**src/rtl/scan_tap_if.sv**
```systemverilog
// Scan-chain pin bundle between the scanchain controller and scan_tap.
// The controller side drives tck/tms/tdi and the parallel capture data;
// the TAP side returns tdo, the return clock and the parallel update port.
interface scan_tap_if;
    logic       tck;
    logic       tms;
    logic       tdi;
    logic [7:0] dr_in;
    logic       tdo;
    logic       rtck;
    logic [7:0] dr_out;
    logic       update_stb;

    modport master (
        output tck,
        output tms,
        output tdi,
        output dr_in,
        input  tdo,
        input  rtck,
        input  dr_out,
        input  update_stb
    );

    modport slave (
        input  tck,
        input  tms,
        input  tdi,
        input  dr_in,
        output tdo,
        output rtck,
        output dr_out,
        output update_stb
    );
endinterface

```
**src/rtl/scan_tap.sv**
```systemverilog
// IEEE 1149.1 style TAP running entirely in the clk domain.
// tck/tms/tdi are oversampled through matched synchronisers; edges of the
// synchronised tck drive the 16-state TAP FSM, a 2-bit IR and three data
// registers (8-bit DATA, 8-bit IDCODE, 1-bit BYPASS).
module scan_tap #(
    parameter logic [7:0]  IDCODE      = 8'hA5,
    parameter int unsigned SYNC_STAGES = 2
) (
    input  logic     clk,
    input  logic     reset,
    scan_tap_if.slave bus
);

    localparam logic [1:0] IrData   = 2'b00;
    localparam logic [1:0] IrIdcode = 2'b01;

    typedef enum logic [3:0] {
        StTlr,
        StRti,
        StSelDr,
        StCapDr,
        StShDr,
        StEx1Dr,
        StPaDr,
        StEx2Dr,
        StUpdDr,
        StSelIr,
        StCapIr,
        StShIr,
        StEx1Ir,
        StPaIr,
        StEx2Ir,
        StUpdIr
    } tap_state_e;

    // Synchroniser chains; bit 0 is the first stage.
    logic [SYNC_STAGES-1:0] tck_sync_q;
    logic [SYNC_STAGES-1:0] tms_sync_q;
    logic [SYNC_STAGES-1:0] tdi_sync_q;

    logic tck_s;
    logic tms_s;
    logic tdi_s;
    logic rtck_q;
    logic rise;
    logic fall;

    tap_state_e state_q;
    tap_state_e state_d;
    tap_state_e tap_next;

    logic [1:0] ir_q;
    logic [1:0] ir_d;
    logic [1:0] ir_shift_q;
    logic [1:0] ir_shift_d;
    logic [7:0] dr_shift_q;
    logic [7:0] dr_shift_d;
    logic       bypass_q;
    logic       bypass_d;
    logic [7:0] dr_out_q;
    logic [7:0] dr_out_d;
    logic       update_stb_q;
    logic       update_stb_d;
    logic       tdo_q;
    logic       tdo_d;
    logic       bypass_sel;

    // Identical chains keep tck, tms and tdi cycle-aligned at the far end.
    always_ff @(posedge clk or posedge reset) begin
        if (reset) begin
            tck_sync_q <= '0;
            tms_sync_q <= '0;
            tdi_sync_q <= '0;
            rtck_q     <= 1'b0;
        end else begin
            tck_sync_q <= {tck_sync_q[SYNC_STAGES-2:0], bus.tck};
            tms_sync_q <= {tms_sync_q[SYNC_STAGES-2:0], bus.tms};
            tdi_sync_q <= {tdi_sync_q[SYNC_STAGES-2:0], bus.tdi};
            rtck_q     <= tck_s;
        end
    end

    assign tck_s = tck_sync_q[SYNC_STAGES-1];
    assign tms_s = tms_sync_q[SYNC_STAGES-1];
    assign tdi_s = tdi_sync_q[SYNC_STAGES-1];

    // rtck is the previous synchronised tck, so comparing the two gives edges.
    assign rise = tck_s & ~rtck_q;
    assign fall = ~tck_s & rtck_q;

    // IR values other than DATA and IDCODE select the 1-bit bypass register.
    assign bypass_sel = (ir_q != IrData) && (ir_q != IrIdcode);

    // Standard TAP transition table, evaluated against the synchronised tms.
    always_comb begin
        tap_next = state_q;
        unique case (state_q)
            StTlr:   tap_next = tms_s ? StTlr   : StRti;
            StRti:   tap_next = tms_s ? StSelDr : StRti;
            StSelDr: tap_next = tms_s ? StSelIr : StCapDr;
            StCapDr: tap_next = tms_s ? StEx1Dr : StShDr;
            StShDr:  tap_next = tms_s ? StEx1Dr : StShDr;
            StEx1Dr: tap_next = tms_s ? StUpdDr : StPaDr;
            StPaDr:  tap_next = tms_s ? StEx2Dr : StPaDr;
            StEx2Dr: tap_next = tms_s ? StUpdDr : StShDr;
            StUpdDr: tap_next = tms_s ? StSelDr : StRti;
            StSelIr: tap_next = tms_s ? StTlr   : StCapIr;
            StCapIr: tap_next = tms_s ? StEx1Ir : StShIr;
            StShIr:  tap_next = tms_s ? StEx1Ir : StShIr;
            StEx1Ir: tap_next = tms_s ? StUpdIr : StPaIr;
            StPaIr:  tap_next = tms_s ? StEx2Ir : StPaIr;
            StEx2Ir: tap_next = tms_s ? StUpdIr : StShIr;
            StUpdIr: tap_next = tms_s ? StSelIr : StRti;
            default: tap_next = StTlr;
        endcase
    end

    // The FSM only moves on a rising-edge event.
    always_comb begin
        state_d = state_q;
        if (rise) begin
            state_d = tap_next;
        end
    end

    // Register actions: shifting is keyed by the current state, capture and
    // update by the state being entered on this rising edge.
    always_comb begin
        ir_d         = ir_q;
        ir_shift_d   = ir_shift_q;
        dr_shift_d   = dr_shift_q;
        bypass_d     = bypass_q;
        dr_out_d     = dr_out_q;
        update_stb_d = 1'b0;
        tdo_d        = tdo_q;

        if (state_q == StTlr) begin
            ir_d = IrIdcode;
        end

        if (rise) begin
            if (state_q == StShIr) begin
                ir_shift_d = {tdi_s, ir_shift_q[1]};
            end
            if (state_q == StShDr) begin
                if (bypass_sel) begin
                    bypass_d = tdi_s;
                end else begin
                    dr_shift_d = {tdi_s, dr_shift_q[7:1]};
                end
            end

            case (tap_next)
                StTlr: begin
                    ir_d = IrIdcode;
                end
                StCapIr: begin
                    ir_shift_d = 2'b01;
                end
                StUpdIr: begin
                    ir_d = ir_shift_q;
                end
                StCapDr: begin
                    if (ir_q == IrData) begin
                        dr_shift_d = bus.dr_in;
                    end else if (ir_q == IrIdcode) begin
                        dr_shift_d = IDCODE;
                    end else begin
                        bypass_d = 1'b0;
                    end
                end
                StUpdDr: begin
                    if (ir_q == IrData) begin
                        dr_out_d     = dr_shift_q;
                        update_stb_d = 1'b1;
                    end
                end
                default: ;
            endcase
        end

        // tdo changes only on falling edges and holds otherwise.
        if (fall) begin
            if (state_q == StShDr) begin
                tdo_d = bypass_sel ? bypass_q : dr_shift_q[0];
            end else if (state_q == StShIr) begin
                tdo_d = ir_shift_q[0];
            end else begin
                tdo_d = 1'b0;
            end
        end
    end

    // FSM and register state; reset aborts any scan in progress.
    always_ff @(posedge clk or posedge reset) begin
        if (reset) begin
            state_q      <= StTlr;
            ir_q         <= IrIdcode;
            ir_shift_q   <= '0;
            dr_shift_q   <= '0;
            bypass_q     <= 1'b0;
            dr_out_q     <= '0;
            update_stb_q <= 1'b0;
            tdo_q        <= 1'b0;
        end else begin
            state_q      <= state_d;
            ir_q         <= ir_d;
            ir_shift_q   <= ir_shift_d;
            dr_shift_q   <= dr_shift_d;
            bypass_q     <= bypass_d;
            dr_out_q     <= dr_out_d;
            update_stb_q <= update_stb_d;
            tdo_q        <= tdo_d;
        end
    end

    assign bus.tdo        = tdo_q;
    assign bus.rtck       = rtck_q;
    assign bus.dr_out     = dr_out_q;
    assign bus.update_stb = update_stb_q;

endmodule

```
**src/flat_wrapper.sv**
```systemverilog
// flat-port wrapper written by rule: the top's interface ports become plain ports
module scan_tap_flat 
#(
    parameter logic [7:0]  IDCODE      = 8'hA5,
    parameter int unsigned SYNC_STAGES = 2
)
  (clk, reset, bus_tck, bus_tms, bus_tdi, bus_dr_in, bus_tdo, bus_rtck, bus_dr_out, bus_update_stb);
  scan_tap_if bus_i ();
  input  logic clk;
  input  logic reset;
  input wire logic [$bits(bus_i.tck)-1:0] bus_tck;
  input wire logic [$bits(bus_i.tms)-1:0] bus_tms;
  input wire logic [$bits(bus_i.tdi)-1:0] bus_tdi;
  input wire logic [$bits(bus_i.dr_in)-1:0] bus_dr_in;
  output wire logic [$bits(bus_i.tdo)-1:0] bus_tdo;
  output wire logic [$bits(bus_i.rtck)-1:0] bus_rtck;
  output wire logic [$bits(bus_i.dr_out)-1:0] bus_dr_out;
  output wire logic [$bits(bus_i.update_stb)-1:0] bus_update_stb;
  assign bus_i.tck = bus_tck;
  assign bus_i.tms = bus_tms;
  assign bus_i.tdi = bus_tdi;
  assign bus_i.dr_in = bus_dr_in;
  assign bus_tdo = bus_i.tdo;
  assign bus_rtck = bus_i.rtck;
  assign bus_dr_out = bus_i.dr_out;
  assign bus_update_stb = bus_i.update_stb;
  scan_tap #(.IDCODE(IDCODE), .SYNC_STAGES(SYNC_STAGES)) u_core (.clk(clk), .reset(reset), .bus(bus_i));
endmodule
```
**config.mk**
```make
export PLATFORM = asap7
export DESIGN_NAME = scan_tap_flat
export DESIGN_NICKNAME = d
export VERILOG_FILES = /design/src/rtl/scan_tap_if.sv /design/src/rtl/scan_tap.sv /design/src/flat_wrapper.sv
export SDC_FILE = /design/constraint.sdc
export NUM_CORES = 1
export LEC_CHECK = 0
export ABC_CLOCK_PERIOD_IN_PS = 390
export BUFFER_PORTS_ARGS = -buffer_cell BUFx2_ASAP7_75t_R
export CORE_MARGIN = 1.2
export CORE_UTILIZATION = 58
export CORNER = TC
export CTS_BUF_LIST = BUFx2_ASAP7_75t_R BUFx4_ASAP7_75t_R BUFx8_ASAP7_75t_R
export CTS_CLUSTER_SIZE = 10
export DETAILED_ROUTE_END_ITERATION = 10
export PLACE_DENSITY = 0.81
export REMOVE_ABC_BUFFERS = 1
export SYNTH_ARGS = -nofsm -noshare
export SYNTH_HDL_FRONTEND = slang
export SYNTH_SLANG_ARGS = --single-unit
export TNS_END_PERCENT = 30
```
**constraint.sdc**
```tcl
# times in ps, capacitances in fF
create_clock -name clk -period 390 [get_ports clk]
set_input_delay 19.5 -clock clk [delete_from_list [all_inputs] [get_ports clk]]
set_output_delay 19.5 -clock clk [all_outputs]
set_load 5 [all_outputs]
```
### Word-level counts from Yosys, hierarchy flattened

Cells that the tools add are included.

| operators by class | value |
|---|---|
| muxes and demuxes | 35 |
| equal/unequal tests | 21 |
| reduce and logical (&&, ||, !) cells | 11 |
| bitwise gates (word level) | 4 |

Operator list:

| cell | count |
|---|---|
| 4-bit one-hot mux with 13 select lines | 1 |
| 4-bit == test, second input constant | 11 |
| 8-bit 2-to-1 mux | 5 |
| 4-bit 2-to-1 mux | 5 |
| 4-bit by 3-bit == test with 1-bit output, second input constant | 4 |
| 1-bit 2-to-1 mux | 14 |
| 2-bit 2-to-1 mux | 7 |
| 4-bit by 2-bit == test with 1-bit output, second input constant | 3 |
| 4-bit logical NOT | 2 |
| 3-bit 2-to-1 mux | 2 |
| 2-bit OR reduction | 3 |
| 4-bit by 1-bit == test with 1-bit output, second input constant | 1 |
| 2-bit one-hot mux with 2 select lines | 1 |
| 2-bit nonzero test | 2 |
| 3-bit AND reduction | 1 |
| 1-bit AND | 2 |
| 2-bit by 1-bit == test with 1-bit output, second input constant | 1 |
| 2-bit logical NOT | 1 |
| 2-bit by 1-bit inequality test with 1-bit output, second input constant | 1 |
| 1-bit inverter | 2 |
| 2-bit AND reduction | 1 |
| 1-bit logical AND | 1 |

| storage, ports and cells | value |
|---|---|
| word-level logic and storage cells | 83 |
| input bits | 13 |
| register bits | 34 |

### Logic depth before layout (Yosys ltp)

Gate-level depths: netlist of run 1.

| logic depth | value |
|---|---|
| depth in word-level cells | 7 |
| depth in mapped cells | 8 |
| depth with buffers taken out | 5 |

### Least setup slack after synthesis of run 1

No wires, ideal clock.

| timing | value |
|---|---|
| path kind | flip-flop to flip-flop |
| start | register u_core.state_q[0] |
| end | register u_core.dr_out_q[0] (netlist: u_core.bus.dr_out[0]) |
| data required time | 361.5 ps |
| period minus slack after synthesis | 288.6 ps |
| cell stages (with the launch flop) | 7 |
| library setup time | 28.5 ps |
| arrival time | 260.1 ps |
| path buffers | 1 |
| slack | 101.4 ps |
| cells stage by stage | DFFASRHQNx1 > AND2x2 > OR4x1 > OA31x2 > OR5x1 > BUFx6f > AOI22x1 |

| on the way | value |
|---|---|
| cells in the longest elaborated chain, start to end | 5 |
| elaborated cells on any way between the ends | 22 |
| classes of those cells | eq/ne: 16; mux: 1; reduce/logical: 5 |

RTL lines:

| what | line | RTL |
|---|---|---|
| start: declaration | scan_tap.sv:48 | `tap_state_e state_q;` |
| start signal: assignment | scan_tap.sv:197 | `state_q <= StTlr;` |
| start signal: assignment | scan_tap.sv:206 | `state_q <= state_d;` |
| 4-bit by 2-bit == test with 1-bit output, or another cell as far along | scan_tap.sv:97 | `unique case (state_q)` |
| 2-bit OR reduction (no source line) | -- |  |
| 4-bit one-hot mux with 13 select lines (*) | scan_tap.sv:97 |  |
| 4-bit == test (*) | scan_tap.sv:153 | `case (tap_next)` |
| 3-bit AND reduction (no source line) (*) | -- |  |
| end signal: assignment | scan_tap.sv:211 | `dr_out_q <= dr_out_d;` |
| end: declaration | scan_tap.sv:60 | `logic [7:0] dr_out_q;` |

Every way passes the cells marked *; elsewhere a longest branch is shown, timed or not.
A chain may end at the register's enable or synchronous reset.

### Worst setup path in the final report of run 1

| timing | value |
|---|---|
| start | register u_core.tms_sync_q[1] |
| end | register u_core.dr_out_q[7] (netlist: u_core.bus.dr_out[7]) |

| on the way | value |
|---|---|
| cells in the longest elaborated chain, start to end | 4 |
| elaborated cells on any way between the ends | 16 |
| classes of those cells | eq/ne: 1; mux: 14; reduce/logical: 1 |

RTL lines:

| what | line | RTL |
|---|---|---|
| start: declaration | scan_tap.sv:38 | `logic [SYNC_STAGES-1:0] tms_sync_q;` |
| start signal: assignment | scan_tap.sv:77 | `tms_sync_q <= {tms_sync_q[SYNC_STAGES-2:0], bus.tms};` |
| 1-bit 2-to-1 mux, or another cell as far along | scan_tap.sv:98 | `StTlr: tap_next = tms_s ? StTlr : StRti;` |
| 4-bit one-hot mux with 13 select lines (*) | scan_tap.sv:97 |  |
| 4-bit == test (*) | scan_tap.sv:153 |  |
| 3-bit AND reduction (no source line) (*) | -- |  |

Marks and branches as above.

==> impl_metrics.yaml, run 1 <==
floorplan:
  dieArea_um2: 87.3
  die_h_um: 9.35
  io_pins: 24
  initial_core_util_pct: 60.4
  core_um2: 46.3
  die-width_um: 9.35
  fp-row-count: 25
sta:
  tns_ps: 0
  rsz0062_at_grt: "false"
  fmax_ghz: 2.83
  tightestPinTransition_ps: 140
  finalCritPeriodShare_pct: 90.6
  skew_ps: 5.00
  period_needed_ps: 353
  slew_headroom_pct: 56.2
  final_hold_viol_count: 0
  drv_slew: 0
  setup_viol_count_final: 0
clocking:
  clk_pin_slew_worst_paths_ps: 32
  cts.path.max_buffers: 2
  cts_root_buf: "BUFx2"
  cts_buffers: 5
  cts.sinks: 34
  cts_tree: "built"
  clk_latency_ps: 52
  htreeDepth: 2
worst_setup_path:
  start_kind: "flop"
  end_kind: "flop"
  path_max_fanout: 14
  cp_data_required_time_ps: 420
  cp_data_arrival_time_ps: 384
  criticalPathCategory: "flop to flop"
synth:
  ys_seq_area_share_pct: 46.1
  syn_area_um2: 28.0
  synth_top_area_cell: "DFFASRHQNx1"
  synth_common_cells: "INVx1, DFFASRHQNx1, AO32x1"
  ys_async_sr_fraction_pct: 100
  ys_types: 31
  synth_cells: 199
  yosysMostFrequentCell: "INVx1"
  synth_ff_type: "DFFASRHQNx1"
  ys_ff_latch: 34
  yosys_warnings: 1
  avgSynthCellArea_um2: 0.141
  yosysTopAreaCellShare_pct: 46.1
  synth.area.top_cells: "DFFASRHQNx1, AO32x1, AOI22x1, INVx1, AND3x1"
run_status:
  outcome: "completed"
job:
  drv_cap: 0
route:
  m3_length_um: 259
  drtIter0Drc: 82
  vias: 2019
  post_drt_wl_per_cell_um: 1.56
  ant_nets: 0
  m4WireLength_um: 34
  m2_length_um: 187
  routed_wl_um: 495
  dr.pass1.iters: 3
  drc: 0
  vias_per_cell: 6.37
final_layout:
  stdcell_area_um2: 33.4
  final_layout_size_suffix_gt1_share_pct: 28.8
  n_antenna_cell: 0
  fillers: 247
  area_growth_pct: 19.4
  finalNetCount: 279
grt:
  grt_max_degree: 19
  grtUsageTotal_pct: 7.50
  grt_pass1_vias: 2008
  overflow: 0
  grt_pass1_wl_um: 867
placed_design:
  gp_congestion: 0.508
  dp_hpwl_um: 366
  port_buffers: 23
  place_area_um2: 31.9
hold_path:
  hp-class: "input pin to flop"
power:
  p_leak_nw: 22.0
  vdd_ir_drop_max_v: 0.00273
  power.density_mw_per_mm2: 12500
  power_mw: 0.419
[worst max-delay path, cell delays in order, from the launching register on]
cell and delay (ps):
DFFASRHQNx1 108, INVx1 38, OA211x2 40, OA31x2 30
OR5x1 84, AOI22x1 29
[final cells by class]
type / count / area, um^2 / area share [%]
Sequential cell: 34 / 12.9 / 38.6
Multi-Input combinational cell: 113 / 12.3 / 36.9
Clock inverter: 1 / 0.0583 / 0.175
Inverter: 40 / 1.76 / 5.28
Tie cell: 34 / 1.49 / 4.45
Tap cell: 50 / 1.46 / 4.36
Clock buffer: 7 / 0.612 / 1.83
Timing Repair Buffer: 38 / 2.83 / 8.46
[cell usage in the layout (no fill, tap or decap), drive strengths merged]
cell	instances
AO211	1
XNOR2	1
AND3	16
OA211	4
OA31	1
NAND2	3
OA22	2
AO32	17
DFFASRHQN	34
OAI21	1
AND4	1
BUF	45
OR3	2
AOI22	12
AOI221	1
TIEHI	34
OR5	2
AO21	13
AOI21	3
OR4	3
AOI211	1
AO221	1
OR2	2
OA21	6
AND2	13
INV	41
NOR2	7
[per-stage QoR]
step	setup slack [ps]	instances	util, %	hold slack, ps
global route	24.8	317	72.2	0.842
CTS	36.9	316	72.0	1.56
finish	36.6	317	72.2	2.75
detailed placement	41.5	298	69.0	25.0
floorplan	41.6	221	-	9.12
global placement	46.3	298	69.0	24.9
[registers in the layout (all words and copies together) (netlist names)]
name	cells
u_core.tck_sync_q	2
u_core.tms_sync_q	2
u_core.ir_shift_q	2
u_core.tdi_sync_q	2
u_core.bus.update_stb	1
u_core.bus.rtck	1
u_core.ir_q	2
u_core.state_q	4
u_core.bus.tdo	1
u_core.bus.dr_out	8
u_core.bypass_q	1
u_core.dr_shift_q	8
[timing repair]
| item | CTS | global route |
|---|---|---|
| hold endpoints to repair | 18 | 1 |
| setup endpoints to repair | 0 | 0 |
| setup buffers | 0 | 0 |
| hold buffers | 10 | 1 |
| gates resized for setup | 0 | 0 |
[where the power goes]
part | internal [mW] | total [mW] | switching [mW]
Clock | 0.0247 | 0.0579 | 0.0332
Combinational | 0.0895 | 0.196 | 0.107
Sequential | 0.127 | 0.165 | 0.0379
[layer usage]
metal | vias up | GRT usage [%] | share of wire, %
M7 | - | 0 | 0
M6 | 0 | 0 | 0
M5 | 0 | 1.94 | 2.8
M4 | 16 | 2.42 | 6.9
M3 | 101 | 15.2 | 52
M2 | 1105 | 16.8 | 38
M1 | 797 | - | -
[logic make-up after synthesis]
group / count (synthesis) / share of synthesized area [%]
buf+inv: 51 / 9.74
simple gates: 49 / 15.9
other cells: 1 / 0.156
flops: 34 / 46.1
xor+xnor: 1 / 0.625
compound gates: 63 / 27.5
[path summary, 6_finish.rpt]
check,to,start,slack [ps],depth (start not counted)
hold reg to reg,u_core.tdi_sync_q[1]$_DFF_PP0_,u_core.tdi_sync_q[0]$_DFF_PP0_,46,1
hold / removal,u_core.dr_shift_q[2]$_DFFE_PP0P_,bus_dr_in[2],3,4
setup reg to reg,u_core.bus.dr_out[7]$_DFFE_PP0P_,u_core.tms_sync_q[1]$_DFF_PP0_,37,5
setup / recovery,u_core.bus.dr_out[7]$_DFFE_PP0P_,u_core.tms_sync_q[1]$_DFF_PP0_,37,5
min in group asynchronous,u_core.bus.dr_out[0]$_DFFE_PP0P_,reset,12,3
max in group asynchronous,u_core.state_q[1]$_DFFE_PP0P_,reset,281,4
No activity file was read; power rests on OpenSTA's default activity.
==> inputs of run 2 (changes only) <==
ABC_CLOCK_PERIOD_IN_PS = 440   (was 390)
CORE_UTILIZATION = 50   (was 58)
PLACE_DENSITY = 0.71   (was 0.81)
SKIP_CTS_REPAIR_TIMING = 1   (was default)
clock period = 440 ps   (was 390 ps; I/O delays follow)
==> run 2 against run 1 <==
  * Total power down 14%
  * Global-route usage down 0.83 points
  * Via count up 2.7%
==> impl_metrics.yaml, run 2 (synthesis results as in run 1) <==
sta:
  fin_hold_ws_ps: 6.27
  rsz0062_at_grt: "false"
  drv_slew: 0
  finalCritPeriodShare_pct: 85.8
  fmax_ghz: 2.65
  tns_ps: 0
  tightestPinTransition_ps: 183
  skew_ps: 4.26
  slew_headroom_pct: 43.0
  final_hold_viol_count: 0
  setup_viol_count_final: 0
  period_needed_ps: 377
power:
  power.density_mw_per_mm2: 10900
  vdd_ir_drop_max_v: 0.00233
  p_leak_nw: 21.4
worst_setup_path:
  cp_slowest_cell: "DFFASRHQNx1"
  cp_data_required_time_ps: 470
  max_stage_delay_ps: 97
  crit_chain: "INVx1, OR4x1, OA31x2, OR5x1, AOI22x1"
  end_kind: "flop"
  cp_data_arrival_time_ps: 408
  criticalPathCategory: "flop to flop"
  path_max_fanout: 13
  start_kind: "flop"
route:
  dr.pass1.iters: 2
  vias_per_cell: 6.56
  routed_wl_um: 527
  drc: 0
  ant_nets: 0
  vias: 2073
  drtIter0Drc: 61
  post_drt_wl_per_cell_um: 1.67
floorplan:
  core_um2: 53.9
  dieArea_um2: 97.6
  die-width_um: 9.88
  initial_core_util_pct: 51.9
  io_pins: 24
  fp-row-count: 27
  die_h_um: 9.88
final_layout:
  utilization_pct: 61.3
  final_layout_size_suffix_gt1_share_pct: 27.5
  area_growth_pct: 18.1
  stdcell_count: 316
  n_antenna_cell: 0
  fillers: 295
  layout_common_cells: "INVx1, BUFx2, DFFASRHQNx1, TIEHIx1, AO32x1"
  finalNetCount: 275
  stdcell_area_um2: 33.1
placed_design:
  gp_congestion: 0.528
  placedCellCount: 300
  place_area_um2: 31.9
  dp_hpwl_um: 380
  port_buffers: 23
clocking:
  cts_buffers: 5
  cts_tree: "built"
  cts.path.max_buffers: 2
  cts.sinks: 34
  htreeDepth: 2
  clk_pin_slew_worst_paths_ps: 29
  cts_root_buf: "BUFx2"
  clk_latency_ps: 51
grt:
  grt_pass1_vias: 1861
  grtUsageTotal_pct: 6.66
  grt_max_degree: 22
  overflow: 0
  grt_pass1_wl_um: 852
run_status:
  outcome: "completed"
job:
  drv_cap: 0
hold_path:
  hp-class: "input pin to flop"
## run 2: cell count changes in the layout (fill, tap and decap cells not counted)
cell   delta
INVx2     -1
BUFx3     -2
BUFx8     -1
BUFx2     -1
## run 2: worst max-delay path: cells and delay by family (launching register included)
| family | cells | cell delay [ps] |
|---|---|---|
| AO/OA/AOI/OAI | 2 | 63 |
| buffers and inverters | 1 | 59 |
| flip-flops | 1 | 97 |
| AND/OR/NAND/NOR | 2 | 135 |
## run 2: path summary, 6_finish.rpt
kind	from	to	slack, ps	cells past startpoint
hold / removal	bus_dr_in[7]	u_core.dr_shift_q[7]$_DFFE_PP0P_	6	4
setup / recovery	u_core.state_q[2]$_DFFE_PP0P_	u_core.bus.dr_out[3]$_DFFE_PP0P_	63	5
hold reg to reg	u_core.tdi_sync_q[0]$_DFF_PP0_	u_core.tdi_sync_q[1]$_DFF_PP0_	46	1
min in group asynchronous	reset	u_core.dr_shift_q[3]$_DFFE_PP0P_	8	2
setup reg to reg	u_core.state_q[2]$_DFFE_PP0P_	u_core.bus.dr_out[3]$_DFFE_PP0P_	63	5
max in group asynchronous	reset	u_core.tms_sync_q[1]$_DFF_PP0_	332	3
## run 2: area by class of cell
class | instances | area, um^2 | area share (%)
multi-input combinational | 113 | 12.3 | 37.3
sequential | 34 | 12.9 | 39.0
inverter | 40 | 1.76 | 5.34
tie | 34 | 1.49 | 4.50
tap | 54 | 1.57 | 4.76
timing repair buffer | 34 | 2.51 | 7.59
clock buffer | 7 | 0.510 | 1.54
## run 2: report_power, final
group	leakage [nW]	internal [mW]	switching, mW	total [mW]
Sequential	5.71	0.113	0.0379	0.151
Combinational	15.2	0.0763	0.0903	0.167
Clock	0.477	0.0160	0.0278	0.0439
Total	21.4	0.205	0.156	0.361
## run 2: layer usage
| metal | GRT usage, % | up-vias | wire length (um) |
|---|---|---|---|
| M1 | - | 788 | - |
| M7 | 0 | - | 0 |
| M4 | 2.10 | 17 | 47 |
| M2 | 15.5 | 1137 | 204 |
| M5 | 2.22 | 0 | 16 |
| M6 | 0 | 0 | 0 |
| M3 | 12.7 | 131 | 260 |
## run 2: per-stage QoR
stage / total power [mW] / worst slack [ps]
6_report: 0.361 / 62.5
5_1_grt: 0.375 / 51.5
4_1_cts: 0.361 / 65.8
3_5_place_dp: 0.318 / 69.8
3_3_place_gp: 0.316 / 74.5
2_1_floorplan: 0.289 / 91.6
==> inputs of run 3 (changes only) <==
CORE_ASPECT_RATIO = 0.7   (was default)
==> run 3 against run 2 <==
  * Total power up 2.4%
  * Combinational power about the same
  * Register-to-register slack improved by 21 ps
  * Global-route usage about the same
  * Highest routed layer unchanged
==> impl_metrics.yaml, run 3 (synthesis results as in run 1) <==
placed_design:
  dp_hpwl_um: 378
  port_buffers: 23
  gp_congestion: 0.550
  place_area_um2: 31.7
route:
  routed_wl_um: 515
  drc: 0
  ant_nets: 0
  vias_per_cell: 6.67
  dr.pass1.iters: 4
  vias: 2053
  drtIter0Drc: 82
  post_drt_wl_per_cell_um: 1.67
sta:
  finalCritPeriodShare_pct: 81.1
  period_needed_ps: 357
  tightestPinTransition_ps: 187
  fin_hold_ws_ps: 5.14
  skew_ps: 5.19
  tns_ps: 0
  setup_viol_count_final: 0
  slew_headroom_pct: 41.5
  fmax_ghz: 2.80
  final_hold_viol_count: 0
  rsz0062_at_grt: "false"
  drv_slew: 0
worst_setup_path:
  end_kind: "flop"
  cp_slowest_cell: "DFFASRHQNx1"
  start_kind: "flop"
  r2r_cells: 5
  path_max_fanout: 14
  r2r_end: "u_core.bus.dr_out[1]$_DFFE_PP0P_"
  criticalPathCategory: "flop to flop"
  cp_data_required_time_ps: 470
  crit_chain: "INVx1, OA211x2, OA31x2, OR5x1, AOI22x1"
  max_stage_delay_ps: 109
  rrSetupSlack_ps: 83
  startpoint: "u_core.tms_sync_q[1]$_DFF_PP0_"
  cp_data_arrival_time_ps: 387
  timing.rr.start: "u_core.tms_sync_q[1]$_DFF_PP0_"
final_layout:
  final_layout_size_suffix_gt1_share_pct: 28.0
  fillers: 287
  final_common_cell: "INVx1"
  multiInputGateArea_um2: 12.3
  area_growth_pct: 18.0
  layout_common_cells: "INVx1, BUFx2, DFFASRHQNx1, TIEHIx1, AO32x1"
  seqCellArea_um2: 12.9
  n_antenna_cell: 0
  finalNetCount: 276
  stdcell_area_um2: 33.0
floorplan:
  die-width_um: 11.3
  io_pins: 24
  core_um2: 52.6
  fp-row-count: 22
  die_h_um: 8.66
  dieArea_um2: 98.2
  initial_core_util_pct: 53.2
grt:
  grt_pass1_wl_um: 860
  grtUsageTotal_pct: 6.62
  grt_max_degree: 23
  grt_pass1_vias: 1853
  overflow: 0
hold_path:
  hold_depth: 4
  worstHoldEndpoint: "u_core.dr_shift_q[2]$_DFFE_PP0P_"
  hp-class: "input pin to flop"
  hp-start: "bus_dr_in[2]"
power:
  clkPwrFrac_pct: 13.9
  vdd_ir_drop_max_v: 0.00455
  sw_frac_of_total_pct: 42.6
  seqPwrFrac_pct: 40.2
  switchingPower_mw: 0.157
  power_mw: 0.370
  p_leak_nw: 21.7
  p_int_mw: 0.212
  combPwrFrac_pct: 45.9
  power.density_mw_per_mm2: 11200
clocking:
  clk_latency_ps: 51
  htreeDepth: 2
  clk_pin_slew_worst_paths_ps: 32
  cts_buffers: 5
  cts.sinks: 34
  cts_root_buf: "BUFx2"
  cts.path.max_buffers: 2
  cts_tree: "built"
run_status:
  outcome: "completed"
job:
  drv_cap: 0
[run 3: cell types whose count changed in the layout (fill, tap and decap cells not counted)]
cell	change
BUFx3	+1
BUFx2	-1
BUFx8	+1
INVx2	+1
[run 3: how the worst max path moves through the flow]
stage,to,slack (ps)
floorplan,u_core.bus.dr_out[0]$_DFFE_PP0P_,92
global placement,u_core.bus.dr_out[4]$_DFFE_PP0P_,94
detailed placement,u_core.bus.dr_out[4]$_DFFE_PP0P_,89
CTS,u_core.bus.dr_out[1]$_DFFE_PP0P_,85
global route,u_core.bus.dr_out[1]$_DFFE_PP0P_,71
finish,u_core.bus.dr_out[1]$_DFFE_PP0P_,83
[run 3: critical path: cells and delay by family, from the launching register on]
kind	cells	cell delay [ps]
AOI/OAI and AO/OA	3	99
buffers and inverters	1	39
DFF	1	109
and+or+nand+nor	1	86
[run 3: power groups by stage]
stage               Combinational [mW]  Sequential, mW  Clock (mW)
detailed placement               0.167           0.151           0
global route                     0.180           0.151      0.0555
floorplan                        0.139           0.150           0
CTS                              0.168           0.148      0.0522
finish                           0.170           0.149      0.0513
global placement                 0.167           0.150           0
[run 3: layout make-up]
class	instances	area share (%)
Tie cell	34	4.51
Clock inverter	1	0.177
Inverter	40	5.34
Sequential cell	34	39.0
Multi-Input combinational cell	113	37.3
Timing Repair Buffer	35	7.86
Clock buffer	7	1.86
Tap cell	44	3.89
[run 3: per-stage QoR]
stage	setup slack [ps]	std cells	utilization, %
2_1_floorplan	91.6	221	-
3_3_place_gp	94.1	291	60.2
3_5_place_dp	89.3	291	60.2
4_1_cts	84.7	299	61.5
5_1_grt	71.4	308	62.7
6_report	83.1	308	62.7
[run 3: routing by layer]
layer	up-vias	GRT usage (%)	part of all wire (%)	wire length, um
M7	-	0	0	0
M6	0	0	0	0
M5	0	1.35	1.7	9
M4	14	2.77	14	70
M3	130	11.3	45	230
M2	1118	17.2	40	204
M1	791	-	-	-
